--- src/rtl/fire_alarm_ctrl.sv ---
`default_nettype none
// ============================================================================
// Module      : fire_alarm_ctrl
// Description : Multi-zone fire alarm controller. Debounces N_ZONES raw
//               sensor inputs, latches confirmed zones (sticky until cleared
//               with the sensor low), and drives a single siren output.
//               Operator acknowledge silences the siren for SILENCE_CYC
//               cycles; a new fire or the timeout re-sounds it. A test
//               request sounds the siren while no fire is latched.
//
// Ports       : clk           system clock, rising edge
//               rst_n         synchronous active-low reset
//               f_sensor      raw zone sensor levels, 1 = fire
//               ack           operator acknowledge / silence request
//               clear         operator clear of latched zones
//               test          siren test request
//               f_alarm       siren drive, 1 = sounding
//               zone_latched  confirmed zones, sticky
//               alarm_active  any zone latched (ALARM or SILENCED)
//               silenced      siren silenced by operator
//
// Revision    : 1.0 - initial release
// ============================================================================
module fire_alarm_ctrl #(
    parameter int N_ZONES     = 4,
    parameter int DEBOUNCE    = 4,
    parameter int DB_W        = 4,
    parameter int SILENCE_CYC = 16,
    parameter int SIL_W       = 5
) (
    input  logic               clk,
    input  logic               rst_n,
    input  logic [N_ZONES-1:0] f_sensor,
    input  logic               ack,
    input  logic               clear,
    input  logic               test,
    output logic               f_alarm,
    output logic [N_ZONES-1:0] zone_latched,
    output logic               alarm_active,
    output logic               silenced
);

    localparam logic [DB_W-1:0]  c_db_max   = DB_W'(DEBOUNCE - 1);
    localparam logic [SIL_W-1:0] c_sil_load = SIL_W'(SILENCE_CYC);

    typedef enum logic [1:0] {
        ST_IDLE     = 2'd0,
        ST_ALARM    = 2'd1,
        ST_SILENCED = 2'd2,
        ST_TEST     = 2'd3
    } state_t;

    state_t             r_state;
    state_t             w_state_next;
    logic [SIL_W-1:0]   r_sil_cnt;
    logic [SIL_W-1:0]   w_sil_next;
    logic [SIL_W-1:0]   w_sil_dec;
    logic [N_ZONES-1:0] r_latched;
    logic [N_ZONES-1:0] w_latch_next;
    logic [N_ZONES-1:0] w_set;
    logic               w_any_latched;
    logic               w_new_fire;
    logic               r_f_alarm;
    logic               r_alarm_active;
    logic               r_silenced;

    // ------------------------------------------------------------------
    // Per-zone debounce and latch. The counter saturates one short of
    // DEBOUNCE; the sample that finds it saturated with the sensor still
    // high is the DEBOUNCE-th consecutive high sample and sets the latch.
    // ------------------------------------------------------------------
    generate
        for (genvar gi = 0; gi < N_ZONES; gi++) begin : g_zone
            logic [DB_W-1:0] r_db_cnt;

            always_ff @(posedge clk) begin
                if (!rst_n) begin
                    r_db_cnt <= '0;
                end else if (!f_sensor[gi]) begin
                    r_db_cnt <= '0;
                end else if (r_db_cnt != c_db_max) begin
                    r_db_cnt <= r_db_cnt + DB_W'(1);
                end
            end

            assign w_set[gi] = f_sensor[gi] && (r_db_cnt == c_db_max);

            // A latch event in the same cycle as clear keeps the bit set;
            // clear only drops a zone whose sensor is currently low.
            assign w_latch_next[gi] = w_set[gi] |
                                      (r_latched[gi] & ~(clear & ~f_sensor[gi]));
        end
    endgenerate

    assign w_any_latched = |w_latch_next;
    assign w_new_fire    = |(w_latch_next & ~r_latched);
    assign w_sil_dec     = (r_sil_cnt != '0) ? (r_sil_cnt - SIL_W'(1)) : '0;

    // ------------------------------------------------------------------
    // State register, latch register and registered Moore outputs.
    // Outputs decode the state register, so they trail a transition by
    // one cycle (siren sounds the cycle after the zone latches).
    // ------------------------------------------------------------------
    always_ff @(posedge clk) begin
        if (!rst_n) begin
            r_state        <= ST_IDLE;
            r_sil_cnt      <= '0;
            r_latched      <= '0;
            r_f_alarm      <= 1'b0;
            r_alarm_active <= 1'b0;
            r_silenced     <= 1'b0;
        end else begin
            r_state        <= w_state_next;
            r_sil_cnt      <= w_sil_next;
            r_latched      <= w_latch_next;
            r_f_alarm      <= (r_state == ST_ALARM) || (r_state == ST_TEST);
            r_alarm_active <= (r_state == ST_ALARM) || (r_state == ST_SILENCED);
            r_silenced     <= (r_state == ST_SILENCED);
        end
    end

    // ------------------------------------------------------------------
    // Next-state logic. Transitions look at the latch value being written
    // on this edge, so a clear that empties the latches is seen at once.
    // ------------------------------------------------------------------
    always_comb begin
        w_state_next = r_state;
        w_sil_next   = r_sil_cnt;

        case (r_state)
            ST_IDLE: begin
                w_sil_next = '0;
                if (w_any_latched) begin
                    w_state_next = ST_ALARM;
                end else if (test) begin
                    w_state_next = ST_TEST;
                end
            end

            ST_ALARM: begin
                w_sil_next = '0;
                // Clear is evaluated before ack; ack only silences if
                // zones survive the clear.
                if (clear && !w_any_latched) begin
                    w_state_next = ST_IDLE;
                end else if (ack) begin
                    w_state_next = ST_SILENCED;
                    w_sil_next   = c_sil_load;
                end
            end

            ST_SILENCED: begin
                // ack is deliberately ignored here: no reload of the timer.
                if (clear && !w_any_latched) begin
                    w_state_next = ST_IDLE;
                    w_sil_next   = '0;
                end else if (w_new_fire || (w_sil_dec == '0) || clear) begin
                    w_state_next = ST_ALARM;
                    w_sil_next   = '0;
                end else begin
                    w_sil_next   = w_sil_dec;
                end
            end

            ST_TEST: begin
                w_sil_next = '0;
                if (w_any_latched) begin
                    w_state_next = ST_ALARM;
                end else if (!test) begin
                    w_state_next = ST_IDLE;
                end
            end

            default: begin
                w_state_next = ST_IDLE;
                w_sil_next   = '0;
            end
        endcase
    end

    assign f_alarm      = r_f_alarm;
    assign zone_latched = r_latched;
    assign alarm_active = r_alarm_active;
    assign silenced     = r_silenced;

endmodule
`default_nettype wire
--- config.mk ---
export PLATFORM = ihp-sg13g2
export DESIGN_NAME = fire_alarm_ctrl
export DESIGN_NICKNAME = d
export VERILOG_FILES = /design/src/rtl/fire_alarm_ctrl.sv
export SDC_FILE = /design/constraint.sdc
export NUM_CORES = 1
export LEC_CHECK = 0
export BUFFER_PORTS_ARGS = -buffer_cell sg13g2_buf_2
export CAP_MARGIN = 20
export CORE_UTILIZATION = 54
export CTS_CLUSTER_SIZE = 4
export DETAILED_ROUTE_END_ITERATION = 10
export PLACE_DENSITY_LB_ADDON = 0.25
export SLEW_MARGIN = 20
export SYNTH_ARGS = -nofsm -noshare
export SYNTH_HDL_FRONTEND = slang
export SYNTH_SLANG_ARGS = --single-unit
--- constraint.sdc ---
create_clock -name clk -period 2.8 [get_ports clk]
set_clock_uncertainty 0.05 [all_clocks]
set_input_delay 0.56 -clock clk [delete_from_list [all_inputs] [get_ports clk]]
set_output_delay 0.56 -clock clk [all_outputs]
set_load 0.02 [all_outputs]
==> flow_metrics.tcl <==
set metrics [dict create \
    syn_inst 155 \
    cp_slowest_stage_delay_ps 220 \
    relSlewSlack_pct 90.84 \
    peakVddDrop_uv 3293 \
    critPathRequiredTime_ps 2840 \
    period_needed_ps 1400 \
    antenna_found_initial 0 \
    rr_worst_depth 6 \
    worstSetupStartpointType "input pin" \
    tightestPinTransition_ps 229.8 \
    comb_power_share_pct 6.5 \
    total_power_w 0.0008178 \
    drv_slew 0 \
    routed_wl_mm 3.830 \
    io_pins 16 \
    swShare_pct 16.29 \
    drive_above_1_share_pct 18.10 \
    rows 18 \
    p_leak_nw 112.3 \
    critPathTopFamily "compound AO/OA/AOI/OAI gates" \
    ys_ff_latch 30 \
    vias_per_cell 5.429 \
    final.period_utilization_pct 50.01 \
    timing.rr.end "r_state[1]" \
    yosys_warnings 1 \
    hp-class "flop to flop" \
    place_ws_ps 1159 \
    ant_nets 0 \
    drv_fanout 0 \
    crit_slowest_cell "nor4_2" \
    insertedDiodeCount 0 \
    die_h_um 104.8 \
    post-place-cells 199 \
    syn_area_um2 2627 \
    cp-end-kind "flop" \
    ys_types 29 \
    rsz0062_at_grt "false" \
    grt_pass1_vias 1104 \
    core_um2 4703 \
    setup_ws_ps 1400 \
    cts_buffer_depth 2 \
    arrival_ps 1440 \
    cts_hold_buffers 0 \
    area_delta_synth_final_pct 16.71 \
    drt-wirelength-per-cell_um 18.24 \
    initial_core_util_pct 55.86 \
    crit_fanout 5 \
    grt_use_total_pct 5.647 \
    min_to "g_zone[1].r_db_cnt[0]" \
    grt_max_degree 9 \
    hold_path_depth 1 \
    dr_total_vias 1140 \
    path_cells "buf_2 -> inv_4 -> o21ai_1 -> nand2_2 -> nor4_2 -> a21oi_1 -> a221oi_1" \
    p_sw_w 0.0001332 \
    worstReg2RegStart "r_state[0]" \
    fin_cells 210 \
    ys_seq_area_share_pct 55.94 \
    grt_overflow 0 \
    clk_latency_ps 240 \
    root_buffer "buf_2" \
    dr.pass1.iters 4 \
    power_frac_seq_pct 74.2 \
    drv_cap 0 \
    die_w_um 104.8 \
    cts_resized 0 \
    grt_pass1_wl_mm 6.487 \
    rrSetupSlack_ps 1530 \
    path_class "input pin to flop" \
    status "complete, no violations" \
    avgSynthCellArea_um2 16.95 \
    power.density_nw_per_um2 266.7 \
    p_clk_share_pct 19.2 \
    port_buffers 15 \
    postCtsSetupRepairBufs 0 \
    routabilityCongestion 0.4704 \
    nets 219 \
    setup-tns-final_ps 0 \
    clk_pin_slew_ps 50 \
    setup_violations 0 \
    drt_iter0_markers 51 \
    fillers 250 \
    dp_hpwl_mm 3.066 \
    hold_violations 0 \
    intPower_w 0.0006844 \
    die-area_um2 10970 \
    taps 0 \
    timing.critical_path.buf_inv 2 \
    cts_tree "done" \
    max_freq_ghz 0.7142 \
    drc 0 \
    cts_sinks 30 \
    cts_max_level 3 \
    worst_hold_startpoint "g_zone[1].r_db_cnt[0]" \
    cts_buffers 9 \
]
[worst max-delay path by stage]
stage	from	endpoint	slack [ps]	cells after the start
final	clear	r_state[1]	1400	7
after global routing	clear	r_state[1]	1300	7
after CTS	clear	r_state[1]	1410	7
after detailed placement	clear	r_state[1]	1160	7
after global placement	clear	r_state[1]	1270	7
after floorplan	clear	r_state[1]	1430	6
[Yosys cell counts]
master     n  area, um^2
inv_4      1       10.89
nor4_1     1       10.89
a21oi_1   17       154.2
nand2b_2   1       14.52
nor2_1    21       152.4
nor3_1     8       72.58
tiehi      1       7.258
nand2_2    4       43.55
nand2_1   18       130.6
buf_1      1       7.258
a21oi_2    1       14.52
xor2_1     5       72.58
nor2b_1    3       27.22
o21ai_1    9       81.65
nor3_2     1       16.33
inv_1      7       38.10
or4_1      1       14.52
dfrbpq_1  30        1470
and2_1     2       18.14
nand3b_1   3       38.10
nor4_2     2       43.55
or3_1      1       12.70
a221oi_1   1       14.52
nand2b_1   3       27.22
nand4_1    3       32.66
and2_2     1       10.89
nor2_2     3       32.66
nand3_1    5       45.36
a21o_1     1       12.70
[through the flow]
step | hold slack [ps] | area [um^2] | util (%)
finish | 249.8 | 3066 | 65.20
global route | 264.4 | 3066 | 65.20
CTS | 244.9 | 3066 | 65.20
detailed placement | 230.5 | 2974 | 63.23
global placement | 222.5 | 2974 | 63.23
floorplan | 209.4 | 2838 | -
[state kept, by name, summed over array words and instances, names as in the netlist]
| signal | count |
|---|---|
| alarm_active | 1 |
| f_alarm | 1 |
| g_zone.r_db_cnt | 16 |
| r_sil_cnt | 5 |
| r_state | 2 |
| silenced | 1 |
| zone_latched | 4 |
[power by group through the flow]
stage | registers [W] | logic [W] | clock network [W]
3_3_place_gp | 0.000614 | 0.0000517 | 0
3_5_place_dp | 0.000615 | 0.0000526 | 0
4_1_cts | 0.000607 | 0.0000528 | 0.000162
2_1_floorplan | 0.000616 | 0.0000334 | 0
6_report | 0.000607 | 0.0000535 | 0.000157
5_1_grt | 0.000607 | 0.0000599 | 0.000186
[per-layer routing]
layer	GRT usage [%]	share of wire (%)	up-vias	wire (um)
Metal1	-	-	629	-
Metal2	14.85	56	486	2136
Metal3	8.417	42	25	1594
Metal4	0.1795	2.6	0	99
Metal5	0	0	-	0
[layout make-up]
type | count | area, um^2 | share of cell area (%)
flip-flops and latches | 30 | 1470 | 47.93
multi-input cells | 115 | 1094 | 35.68
tie cells | 30 | 217.7 | 7.101
repair buffers | 16 | 143.3 | 4.675
clock buffers | 9 | 81.65 | 2.663
inverters | 8 | 48.99 | 1.598
clock inverters | 2 | 10.89 | 0.3550
[logic make-up after synthesis]
family | synth area share, %
buf+inv | 2.141
compound gates | 10.57
flops | 55.94
xor+xnor | 2.762
simple gates | 28.31
other cells | 0.2762
[layout by cell type, fill, tap and decap left out, types with 2 or more instances in the layout]
cell / instances
nor4_2: 2
nor2_2: 3
dfrbpq_1: 30
and2_1: 2
xor2_1: 5
nand2b_1: 3
nor2_1: 21
o21ai_1: 9
nor3_1: 8
nand2_1: 18
buf_2: 24
nand3_1: 5
nand4_1: 3
nor2b_1: 3
nand3b_1: 3
nand2_2: 4
inv_1: 9
a21oi_1: 17
tiehi: 30
No activity file was read; power rests on OpenSTA's default activity.
